===== src/rtl/fp_normalizer.sv =====
// Post-add normalization stage: takes the raw significand sum and realigns it so the hidden bit is set.
// Applies a carry right-shift or an iterative left-shift, adjusts the exponent, and raises the zero/ovf/unf flags.
module fp_normalizer #(
  parameter int Significant_WD = 23,
  parameter int Exponent_WD    = 8,
  parameter int SHIFT_PER_CYC  = 4
) (
  input  logic                        CLK,
  input  logic                        RST,
  input  logic                        in_valid,
  output logic                        in_ready,
  input  logic [Significant_WD+4:0]   Sum_in,
  input  logic [Exponent_WD-1:0]      Exp_in,
  input  logic                        Sign_in,
  output logic                        out_valid,
  input  logic                        out_ready,
  output logic [Significant_WD+3:0]   MOut,
  output logic [Exponent_WD-1:0]      Exp_out,
  output logic                        Sign_out,
  output logic                        zero_flag,
  output logic                        ovf_flag,
  output logic                        unf_flag
);

  localparam int SW  = Significant_WD + 4;
  localparam int HID = SW - 1;
  localparam int EXW = Exponent_WD + 1;
  localparam logic [EXW-1:0] EXP_ONE  = EXW'(1);
  localparam logic [EXW-1:0] EXP_ONES = {1'b0, {Exponent_WD{1'b1}}};

  typedef enum logic [1:0] {
    IDLE = 2'd0,
    NORM = 2'd1,
    DONE = 2'd2
  } state_t;

  state_t           state_r, state_nx;
  logic [SW-1:0]    work_sig_r, work_sig_nx;
  logic [EXW-1:0]   work_exp_r, work_exp_nx;
  logic             work_sign_r, work_sign_nx;

  logic             fin_s;
  logic [SW-1:0]    fin_sig_s;
  logic [EXW-1:0]   fin_exp_s;
  logic             fin_sign_s;
  logic             fin_zero_s;
  logic             fin_ovf_s;
  logic             fin_unf_s;

  logic [EXW-1:0]   e_in_s;
  logic [EXW-1:0]   e_inc_s;
  logic [31:0]      lz_s;
  logic [31:0]      lim_s;
  logic [31:0]      shift_s;
  logic [SW-1:0]    shifted_s;
  logic [EXW-1:0]   shexp_s;

  function automatic logic [31:0] clz(input logic [SW-1:0] v);
    logic [31:0] n;
    logic        found;
    n     = 32'd0;
    found = 1'b0;
    for (int i = SW - 1; i >= 0; i--) begin
      if (!found) begin
        if (v[i]) begin
          found = 1'b1;
        end else begin
          n = n + 32'd1;
        end
      end
    end
    return n;
  endfunction

  // State register
  always_ff @(posedge CLK) begin
    if (RST) begin
      state_r <= IDLE;
    end else begin
      state_r <= state_nx;
    end
  end

  // Next-state, normalization step and result selection
  always_comb begin
    state_nx     = state_r;
    work_sig_nx  = work_sig_r;
    work_exp_nx  = work_exp_r;
    work_sign_nx = work_sign_r;
    fin_s        = 1'b0;
    fin_sig_s    = {SW{1'b0}};
    fin_exp_s    = {EXW{1'b0}};
    fin_sign_s   = work_sign_r;
    fin_zero_s   = 1'b0;
    fin_ovf_s    = 1'b0;
    fin_unf_s    = 1'b0;

    e_in_s  = (Exp_in == {Exponent_WD{1'b0}}) ? EXP_ONE : {1'b0, Exp_in};
    e_inc_s = e_in_s + EXP_ONE;

    // Shift is capped so the exponent never drops below 1 (denormal boundary)
    lz_s  = clz(work_sig_r);
    lim_s = 32'(work_exp_r) - 32'd1;
    if (lz_s < 32'(SHIFT_PER_CYC)) begin
      shift_s = lz_s;
    end else begin
      shift_s = 32'(SHIFT_PER_CYC);
    end
    if (lim_s < shift_s) begin
      shift_s = lim_s;
    end else begin
      shift_s = shift_s;
    end
    shifted_s = work_sig_r << shift_s;
    shexp_s   = work_exp_r - EXW'(shift_s);

    case (state_r)
      IDLE: begin
        if (in_valid) begin
          work_sign_nx = Sign_in;
          fin_sign_s   = Sign_in;
          if (Sum_in == {(SW+1){1'b0}}) begin
            fin_s      = 1'b1;
            fin_zero_s = 1'b1;
            state_nx   = DONE;
          end else if (Sum_in[SW]) begin
            fin_s     = 1'b1;
            fin_sig_s = {Sum_in[SW:2], |Sum_in[1:0]};
            fin_exp_s = e_inc_s;
            fin_ovf_s = (e_inc_s == EXP_ONES);
            state_nx  = DONE;
          end else if (Sum_in[HID]) begin
            fin_s     = 1'b1;
            fin_sig_s = Sum_in[HID:0];
            fin_exp_s = e_in_s;
            state_nx  = DONE;
          end else if (e_in_s == EXP_ONE) begin
            fin_s     = 1'b1;
            fin_sig_s = Sum_in[HID:0];
            fin_unf_s = 1'b1;
            state_nx  = DONE;
          end else begin
            work_sig_nx = Sum_in[HID:0];
            work_exp_nx = e_in_s;
            state_nx    = NORM;
          end
        end else begin
          state_nx = IDLE;
        end
      end
      NORM: begin
        if (shifted_s[HID]) begin
          fin_s     = 1'b1;
          fin_sig_s = shifted_s;
          fin_exp_s = shexp_s;
          state_nx  = DONE;
        end else if (shexp_s == EXP_ONE) begin
          fin_s     = 1'b1;
          fin_sig_s = shifted_s;
          fin_unf_s = 1'b1;
          state_nx  = DONE;
        end else begin
          work_sig_nx = shifted_s;
          work_exp_nx = shexp_s;
          state_nx    = NORM;
        end
      end
      DONE: begin
        if (out_ready) begin
          state_nx = IDLE;
        end else begin
          state_nx = DONE;
        end
      end
      default: begin
        state_nx = IDLE;
      end
    endcase
  end

  // Working significand/exponent/sign while normalizing
  always_ff @(posedge CLK) begin
    if (RST) begin
      work_sig_r  <= {SW{1'b0}};
      work_exp_r  <= {EXW{1'b0}};
      work_sign_r <= 1'b0;
    end else begin
      work_sig_r  <= work_sig_nx;
      work_exp_r  <= work_exp_nx;
      work_sign_r <= work_sign_nx;
    end
  end

  // Registered handshake and result outputs; results hold after handoff, flags clear
  always_ff @(posedge CLK) begin
    if (RST) begin
      in_ready  <= 1'b1;
      out_valid <= 1'b0;
      MOut      <= {SW{1'b0}};
      Exp_out   <= {Exponent_WD{1'b0}};
      Sign_out  <= 1'b0;
      zero_flag <= 1'b0;
      ovf_flag  <= 1'b0;
      unf_flag  <= 1'b0;
    end else begin
      in_ready  <= (state_nx == IDLE);
      out_valid <= (state_nx == DONE);
      if (fin_s) begin
        MOut      <= fin_sig_s;
        Exp_out   <= fin_exp_s[Exponent_WD-1:0];
        Sign_out  <= fin_sign_s;
        zero_flag <= fin_zero_s;
        ovf_flag  <= fin_ovf_s;
        unf_flag  <= fin_unf_s;
      end else if ((state_r == DONE) && out_ready) begin
        zero_flag <= 1'b0;
        ovf_flag  <= 1'b0;
        unf_flag  <= 1'b0;
      end else begin
        zero_flag <= zero_flag;
        ovf_flag  <= ovf_flag;
        unf_flag  <= unf_flag;
      end
    end
  end

endmodule


===== config.mk =====
export PLATFORM = ihp-sg13g2
export DESIGN_NAME = fp_normalizer
export DESIGN_NICKNAME = d
export VERILOG_FILES = /design/src/rtl/fp_normalizer.sv
export SDC_FILE = /design/constraint.sdc
export NUM_CORES = 1
export LEC_CHECK = 0
export ABC_AREA = 1
export BUFFER_PORTS_ARGS = -buffer_cell sg13g2_buf_2
export CAP_MARGIN = 10
export CORE_UTILIZATION = 40
export DETAILED_ROUTE_END_ITERATION = 10
export MAX_ROUTING_LAYER = Metal4
export SYNTH_ARGS = -nofsm -noshare
export SYNTH_HDL_FRONTEND = slang
export SYNTH_SLANG_ARGS = --single-unit

===== constraint.sdc =====
create_clock -name CLK -period 2.8 [get_ports CLK]
set_clock_uncertainty 0.15 [all_clocks]
set_input_delay 0.14 -clock CLK [delete_from_list [all_inputs] [get_ports CLK]]
set_output_delay 0.14 -clock CLK [all_outputs]
set_load 0.02 [all_outputs]

==> impl_results.md, run 1 <==
- Crit-path max FO: 8
- XOR/XNOR Fraction of Synth Area: 1.58%
- Vias: 5737
- CTS tree: built
- Tap cell count: 0
- Num Clock Sinks: 78
- Fin crit share: 90.1%
- Post-route ant nets: 0
- Final min period: about 2500 ps
- Status: finished, violations left
- Worst endpoint required time: 2820 ps
- Main combinational cell family by area after synthesis: simple AND/OR/NAND/NOR gates
- Initial drt markers: between 200 and 300
- Ys Warns: 1
- Commonest non-fill, non-tap cell in the layout: nand2_1
- Slew @ Worst Pin: around 410 ps
- Complex-gate fraction of the synthesized area: 21.7%
- Row cnt: 41
- Leakage: 816 nW
- Global-route wire length before repair: around 36000 um
- Most frequent cells in the layout: 142 x nand2_1, 125 x a21oi_1, 92 x buf_2
- Count of pins over their slew limit: 0
- Post-Place Cell Area: about 0.012 mm^2
- 1st-pass router iterations: 4
- RSZ-0062 raised after global routing: no
- Worst reg2reg startpoint: work_exp_r[0]$_SDFFE_PP0P_
- CP Data Arrival Time: between 2000 and 3000 ps
- Core Area: 0.0245 mm^2
- Clk pin slew, worst setup/hold paths: 30 ps
- Die footprint: 0.0377 mm^2
- GRT overflow: 0
- Failing checks: fanout limit
- Filler cells: between 1000 and 1500
- Peak Freq: 0.397 GHz
- Die Y: ~190 um
- Max Buffers Root-to-Sink: 2
- Avg Cell Area, Syn: 12.7 um^2
- N_diodes: 0
- Root Buffer: buf_8
- Total Wirelength: 23200 um
- Port bufs: between 80 and 90
- Reg-to-Reg End: work_sig_r[18]$_SDFFE_PP0P_
- Pin count of the biggest net entering global routing: 17
- All-Layer GR Usage: 11.4%
- Worst reg2reg path depth: 23
- CP Class: flip-flop to flip-flop
- Final Hold Viols: 0
- Simple-gate area share of the yosys netlist: 27.2%
- Max_slew headroom: roughly 84%
- Register-to-register setup slack: approximately 280 ps
- Post-Layout Inst Area: roughly 0.012 mm^2
- Global placer's final weighted congestion: 0.581
- DPL Wire Length: 19100 um
- Hold_sp: Sum_in[18]
- Via/cell ratio: about 5.7
- Critical path endpoint category: flip-flop
- Mux cell area share after synthesis: 2.51%
- Total CTS buffers: 17
- CTS H-tree depth: 4
- Final nets: around 1000
- Final TNS setup: 0 ps
- Mapped Cells: 797
- I/O Pins: 82
- Hold endpoint: work_sig_r[18]$_SDFFE_PP0P_
- Initial Util: 41.2%
- Layout cell share with drive strength beyond 1: 16.9%
- Seq/Total Area, Yosys: 37.7%
- Final setup fails: 0
- Number of global-route vias before repair: 5948
- Max-fanout violation count: 1
- Worst Setup Start Kind: flip-flop
- Number of synthesized register bits: 78
- Worst skew pair latency: 300 ps
- Max IR drop VDD: 12000 uV
- PwrDens: 307 mW/mm^2
- Area delta synth->final: 22.1%
- Post-Syn Area: 0.0101 mm^2
- MaxCap Viol Count: 0
- Hold Path Class: input port to flip-flop
- Initial antenna violation count: 0
- Hold Path Stages: 5
- Die W: 194 um
- Synth cell types: 30
- WL/cell: 23.2 um
- DR DRC count: 0
timing repair:
item / 4_1_cts / 5_1_grt
setup buffers: 0 / 1
hold endpoints to repair: 7 / 0
hold buffers: 4 / 0
gates resized for setup: 0 / 5
endpoints found under the setup margin: 0 / 12
power by group:
part	internal (mW)	switching [mW]
registers	1.64	0.0408
clock network	0.856	0.372
logic	0.325	0.567
total	2.82	0.980
per-layer routing:
layer | wire length [um] | global-route usage, %
Metal2 | 11000 | 18.7
Metal3 | 11400 | 14.5
Metal4 | 883 | 0.248
Metal5 | 0 | -
final cells by class:
class	instances	area (um^2)	area share [%]
clock inverter	2	10.9	0.0881
multi-input combinational	588	5380	43.5
tie	78	566	4.58
inverter	83	464	3.76
timing repair buffer	156	1370	11.1
sequential	78	3820	30.9
clock buffer	17	749	6.06
critical path: stages, from the launching register on:
cell,delay (ps)
dfrbpq_1,230
nor2_2,120
nand3_1,90
nand2_1,60
nand2_1,60
nor2b_2,90
nand2_2,100
nand2_2,40
nand2_2,110
nor2_2,90
a21oi_2,50
nand2_2,50
nand2_2,70
xnor2_1,160
nor2_1,90
nand3_1,160
nand3_1,70
nand2_1,110
buf_2,140
buf_2,120
buf_1,100
nand2_1,40
nand2_1,40
a21oi_1,60
registers in the layout (all words and copies together) (netlist names):
register	flops
Exp_out	8
MOut	27
Sign_out	1
in_ready	1
out_valid	1
ovf_flag	1
state_r	1
unf_flag	1
work_exp_r	9
work_sig_r	26
work_sign_r	1
zero_flag	1
cells in the mapped netlist:
cell type | instances | share of area [%]
buf_8 | 5 | 1.2
mux2_1 | 14 | 2.5
xor2_1 | 3 | 0.43
a21o_1 | 4 | 0.50
nand3b_1 | 1 | 0.13
buf_4 | 4 | 0.57
nor2_1 | 58 | 4.2
inv_1 | 80 | 4.3
buf_1 | 34 | 2.4
buf_2 | 4 | 0.36
nor3_2 | 1 | 0.16
dfrbpq_1 | 78 | 38
a21oi_1 | 126 | 11
nor2_2 | 3 | 0.32
nand2b_1 | 18 | 1.6
nor4_1 | 7 | 0.75
inv_4 | 2 | 0.22
a22oi_1 | 30 | 3.2
nand4_1 | 10 | 1.1
nor2b_2 | 2 | 0.25
o21ai_1 | 72 | 6.5
nand3_1 | 20 | 1.8
nand2_1 | 142 | 10
tiehi | 1 | 0.072
nand2_2 | 44 | 4.7
a21oi_2 | 2 | 0.29
xnor2_1 | 8 | 1.1
nor2b_1 | 12 | 1.1
nor3_1 | 11 | 0.99
inv_2 | 1 | 0.072
cells by family after synthesis:
group | Yosys count
compound gates | 234
flops | 78
xor+xnor | 11
simple gates | 329
mux | 14
buf+inv | 130
other cells | 1
metrics by stage:
stage	setup WS, ps	total power [mW]	util [%]	hold WS [ps]	cells
5_1_grt	9.41	3.97	50.4	21.5	1002
6_report	278	3.80	50.4	16.1	1002
2_1_floorplan	760	2.32	-	130	874
3_5_place_dp	275	2.56	46.9	141	978
4_1_cts	235	3.81	50.3	6.45	1001
3_3_place_gp	347	2.56	46.9	138	978
how the worst max path moves through the flow:
stage,from,to,slack [ps],depth (start not counted)
3_5_place_dp,work_exp_r[0]$_SDFFE_PP0P_,work_sig_r[9]$_SDFFE_PP0P_,270,22
4_1_cts,work_exp_r[0]$_SDFFE_PP0P_,work_sig_r[9]$_SDFFE_PP0P_,240,21
5_1_grt,work_exp_r[0]$_SDFFE_PP0P_,work_sig_r[17]$_SDFFE_PP0P_,9,21
6_report,work_exp_r[0]$_SDFFE_PP0P_,work_sig_r[18]$_SDFFE_PP0P_,280,23
3_3_place_gp,work_exp_r[4]$_SDFFE_PP0P_,work_sig_r[9]$_SDFFE_PP0P_,350,22
2_1_floorplan,work_exp_r[0]$_SDFFE_PP0P_,work_exp_r[2]$_SDFFE_PP0P_,760,21
(Power assumes the default switching activity.)
==> run 2: changes to the inputs <==
- CORE_UTILIZATION: 40 -> 55
- PLACE_DENSITY: unset -> 0.77
==> impl_results.md, run 2 (synthesis results as in run 1) <==
- Status: finished, violations left
- Failing checks: hold timing, fanout limit
- Area delta synth->final: 20.6%
- Post-route ant nets: 0
- Initial antenna violation count: 0
- Die W: 171 um
- Worst skew pair latency: 330 ps
- Filler cells: 918
- Final setup fails: 0
- Critical path endpoint category: flip-flop
- PwrDens: 271 mW/mm^2
- Total Wirelength: 23100 um
- Fin crit share: just over 90%
- All-Layer GR Usage: 14.9%
- Peak Freq: 0.384 GHz
- Max Buffers Root-to-Sink: 2
- Largest Register: MOut
- Max_slew headroom: 88.0%
- Crit-path max FO: 8
- Commonest non-fill, non-tap cell in the layout: nand2_1
- Worst reg2reg path depth: 22
- Final hold slack: -11.7 ps
- Most frequent cells in the layout: 142 x nand2_1, 122 x a21oi_1, 91 x buf_2
- Global-route wire length before repair: 36300 um
- Fin util: 68.2%
- Via/cell ratio: ~5.8
- Count of pins over their slew limit: 0
- Final TNS setup: 0 ps
- Final min period: 2600 ps
- Total CTS buffers: 17
- DPL Wire Length: roughly 19000 um
- Max-fanout violation count: 1
- Global placer's final weighted congestion: 0.669
- Final nets: roughly 1100
- Max IR drop VDD: 5790 uV
- Initial Util: 56.5%
- Clk pin slew, worst setup/hold paths: 30 ps
- Vias: 5908
- RSZ-0062 raised after global routing: no
- Layout cell share with drive strength beyond 1: 16.5%
- WL/cell: 22.7 um
- Num Clock Sinks: 78
- Worst Setup Start Kind: flip-flop
- Postcts setup bufs: 0
- Row cnt: 35
- Tap cell count: 0
- N_diodes: 0
- Number of global-route vias before repair: approximately 6000
- I/O Pins: 82
- GRT overflow: 0
- Final Hold Viols: 1
- Slew @ Worst Pin: approximately 300 ps
- Register-to-register setup slack: 200 ps
- Worst endpoint required time: between 2000 and 3000 ps
- Pin count of the biggest net entering global routing: 17
- MaxCap Viol Count: 0
- CP Class: flip-flop to flip-flop
- Root Buffer: buf_4
- CTS H-tree depth: 4
- Number of flip-flops in the largest register: 27
- Die Y: 171 um
- 1st-pass router iterations: 5
- Initial drt markers: 378
- CTS tree: built
- Port bufs: 81
- Core Area: 0.0179 mm^2
- DR DRC count: 0
- Leakage: 422 nW
- CP Data Arrival Time: approximately 2700 ps
- Die footprint: about 0.029 mm^2
- Hold Path Class: input port to flip-flop
- Regs by FF count: MOut: 27 flops, work_sig_r: 26 flops, work_exp_r: 9 flops
- Hold Path Stages: 5
-- run 2: cell count changes in the layout (fill, tap and decap cells not counted) --
cell,before,now
buf_2,92,91
buf_4,3,1
buf_16,16,0
buf_1,56,59
a21oi_2,3,6
buf_8,2,16
a21oi_1,125,122
dlygate4sd3_1,4,19
-- run 2: timing repair --
action,4_1_cts,5_1_grt
hold endpoints to repair,31,1
setup endpoints to repair,0,16
resized for setup,0,11
hold buffers,18,1
-- run 2: cell type report --
class	count	area, um^2	share of cell area [%]
Inverter	83	464	3.80
Clock buffer	17	392	3.21
Timing Repair Buffer	169	1560	12.8
Sequential cell	78	3820	31.3
Clock inverter	2	10.9	0.0891
Tie cell	78	566	4.64
Multi-Input combinational cell	588	5390	44.2
-- run 2: routing by layer --
layer / wire (um) / global-route usage, % / vias to the layer above
Metal1: - / - / 3060
Metal2: 10600 / 24.8 / 2613
Metal3: 11000 / 18.4 / 235
Metal4: 1470 / 0.438 / 0
Metal5: 0 / - / -
-- run 2: power breakdown --
group | internal (mW) | switching, mW | total [mW]
registers | 1.63 | 0.0419 | 1.68
clock network | 0.432 | 0.298 | 0.730
logic | 0.332 | 0.571 | 0.903
-- run 2: per-stage QoR --
step / cell area (um^2) / hold WS, ps / instances / worst slack, ps / power, mW
after floorplan: 10700 / 130 / 874 / 760 / 2.32
after global placement: 11500 / 138 / 977 / 262 / 2.53
after detailed placement: 11500 / 143 / 977 / 195 / 2.55
after CTS: 12200 / 0.191 / 1014 / 185 / 3.30
after global routing: 12200 / 3.67 / 1015 / 7.14 / 3.47
final: 12200 / -11.7 / 1015 / 199 / 3.31
-- run 2: final timing paths --
kind                          startpoint                     endpoint
max          work_sig_r[25]$_SDFFE_PP0P_        Sign_out$_SDFFE_PP0P_
max reg2reg  work_sig_r[25]$_SDFFE_PP0P_        Sign_out$_SDFFE_PP0P_
min reg2reg         MOut[8]$_SDFFE_PP0P_         MOut[8]$_SDFFE_PP0P_
min                           Sum_in[15]  work_sig_r[15]$_SDFFE_PP0P_
-- run 2: critical path, stage by stage, from the launching register on --
cell	delay (ps)
dfrbpq_1	230
inv_2	70
o21ai_1	60
inv_1	100
nand2_1	50
nand3_1	140
nand2_2	80
nand3_1	140
nand2_2	120
buf_1	140
nand2_1	70
o21ai_1	70
o21ai_1	110
nand2_1	60
nand2_2	70
inv_1	90
nand2_2	90
nand2_2	90
nand2_2	90
inv_4	70
buf_1	230
nor2b_1	80
nor3_1	90
==> run 3: changes to the inputs <==
- clock period: 2.8 -> 3.07 ns (I/O delays scaled with it)
==> impl_results.md, run 3 (synthesis results as in run 1) <==
- Via/cell ratio: 5.99
- Worst skew pair latency: 330 ps
- Global placer's final weighted congestion: 0.706
- Port bufs: a little over 80
- RSZ-0062 raised after global routing: no
- Final nets: around 1000
- DPL Wire Length: 18800 um
- N_diodes: 0
- Number of global-route vias before repair: 6094
- Final setup fails: 0
- Die W: 171 um
- Number of flip-flops in the largest register: 27
- Total CTS buffers: 17
- GRT overflow: 0
- Max Buffers Root-to-Sink: 2
- Hold Path Stages: 5
- Total Wirelength: 23300 um
- Critical path endpoint category: flip-flop
- Fin crit share: 92.9%
- Max-fanout violation count: 1
- Peak Freq: 0.351 GHz
- Failing checks: fanout limit
- MaxCap Viol Count: 0
- Filler cells: between 900 and 1000
- Hold endpoint: work_exp_r[1]$_SDFFE_PP0P_
- Initial antenna violation count: 0
- DR DRC count: 0
- Worst reg2reg startpoint: work_sig_r[25]$_SDFFE_PP0P_
- Pin count of the biggest net entering global routing: 17
- Worst endpoint required time: 3120 ps
- Worst Setup Start Kind: flip-flop
- Worst reg2reg path depth: 23
- Initial Util: 56.5%
- Max IR drop VDD: slightly above 3000 uV
- Power, Total: 3.02 mW
- Post-route ant nets: 0
- CP Data Arrival Time: 2900 ps
- Hold Path Class: input port to flip-flop
- Register-to-register setup slack: 220 ps
- Root Buffer: buf_4
- Die Y: 171 um
- Layout cell share with drive strength beyond 1: 15.4%
- Crit-path max FO: 8
- CTS tree: built
- PwrDens: about 250 mW/mm^2
- Final hold slack: roughly 14 ps
- Largest Register: MOut
- Row cnt: 35
- Tap cell count: 0
- Count of pins over their slew limit: 0
- Final Hold Viols: 0
- Clk pin slew, worst setup/hold paths: 30 ps
- Area delta synth->final: 19.2%
- Core Area: 0.0179 mm^2
- Slew @ Worst Pin: 308 ps
- Most frequent cells in the layout: 142 x nand2_1, 126 x a21oi_1, 83 x buf_2
- I/O Pins: 82
- Vias: 6024
- Global-route wire length before repair: 37000 um
- CTS H-tree depth: 4
- CP Class: flip-flop to flip-flop
- 1st-pass router iterations: 4
- Final TNS setup: 0 ps
- Max_slew headroom: between 80 and 90%
- Initial drt markers: ~530
- WL/cell: 23.1 um
- Status: finished, violations left
- Final min period: 2850 ps
- Leakage: 425 nW
- All-Layer GR Usage: between 10% and 20%
- Hold_sp: Exp_in[1]
- Die footprint: roughly 0.03 mm^2
- Num Clock Sinks: 78
- Worst Setup SP: work_sig_r[25]$_SDFFE_PP0P_
- Regs by FF count: MOut: 27 flops, work_sig_r: 26 flops, work_exp_r: 9 flops
- Commonest non-fill, non-tap cell in the layout: nand2_1
- Reg-to-Reg End: in_ready$_SDFF_PP1_
-- run 3: cell types whose count changed in the layout (fill, tap and decap cells not counted) --
cell	change
dlygate4sd3_1	-5
a21oi_1	+4
buf_1	+4
a21oi_2	-4
buf_2	-8
-- run 3: per-layer routing --
metal	global-route usage, %	wire length (um)	vias up
Metal1	-	-	3045
Metal2	25.3	10700	2715
Metal3	18.4	11100	264
Metal4	0.703	1380	0
Metal5	-	0	-
-- run 3: through the flow --
step / util (%) / worst slack [ps] / instances / cell area, um^2
2_1_floorplan: - / 1030 / 874 / 10700
3_3_place_gp: 63.8 / 528 / 972 / 11400
3_5_place_dp: 63.8 / 399 / 972 / 11400
4_1_cts: 67.2 / 166 / 1004 / 12000
5_1_grt: 67.4 / 7.89 / 1006 / 12100
6_report: 67.4 / 219 / 1006 / 12100
-- run 3: area by class of cell --
cell class	instances	area [um^2]	share of cell area [%]
clock buffers	17	392	3.25
multi-input cells	588	5370	44.5
flip-flops and latches	78	3820	31.7
tie cells	78	566	4.69
clock inverters	2	10.9	0.0902
repair buffers	160	1440	11.9
inverters	83	464	3.85
-- run 3: report_power, final --
part	internal [mW]	switching, mW
combinational	0.293	0.527
clock	0.394	0.279
sequential	1.49	0.0373
total	2.18	0.844
-- run 3: repair_timing --
| item | 4_1_cts | 5_1_grt |
|---|---|---|
| setup buffers | 0 | 1 |
| endpoints found under the hold margin | 15 | 1 |
| endpoints found under the setup margin | 0 | 2 |
| hold buffers | 13 | 1 |
| resized for setup | 0 | 1 |
-- run 3: how the worst max path moves through the flow --
stage / endpoint / cells past startpoint / slack, ps
6_report: in_ready$_SDFF_PP1_ / 23 / 220
5_1_grt: in_ready$_SDFF_PP1_ / 23 / 8
4_1_cts: in_ready$_SDFF_PP1_ / 23 / 170
3_5_place_dp: work_exp_r[8]$_SDFFE_PP0P_ / 21 / 400
3_3_place_gp: work_sig_r[11]$_SDFFE_PP0P_ / 19 / 530
2_1_floorplan: work_exp_r[2]$_SDFFE_PP0P_ / 21 / 1030
-- run 3: critical path: stages, from the launching register on --
cell and delay, ps:
dfrbpq_1 230, inv_2 60, o21ai_1 60, inv_1 100
nand2_1 50, nand3_1 150, nand2_2 90, nand3_1 140
nand2_2 120, nand2_1 70, o21ai_1 70, nand2b_1 110
o21ai_1 90, nand2_1 60, nand2_2 70, inv_1 80
nand2_2 120, nand2_2 90, nand2_2 80, inv_4 50
buf_2 150, a21oi_2 80, dlygate4sd3_1 390, nor2_1 50
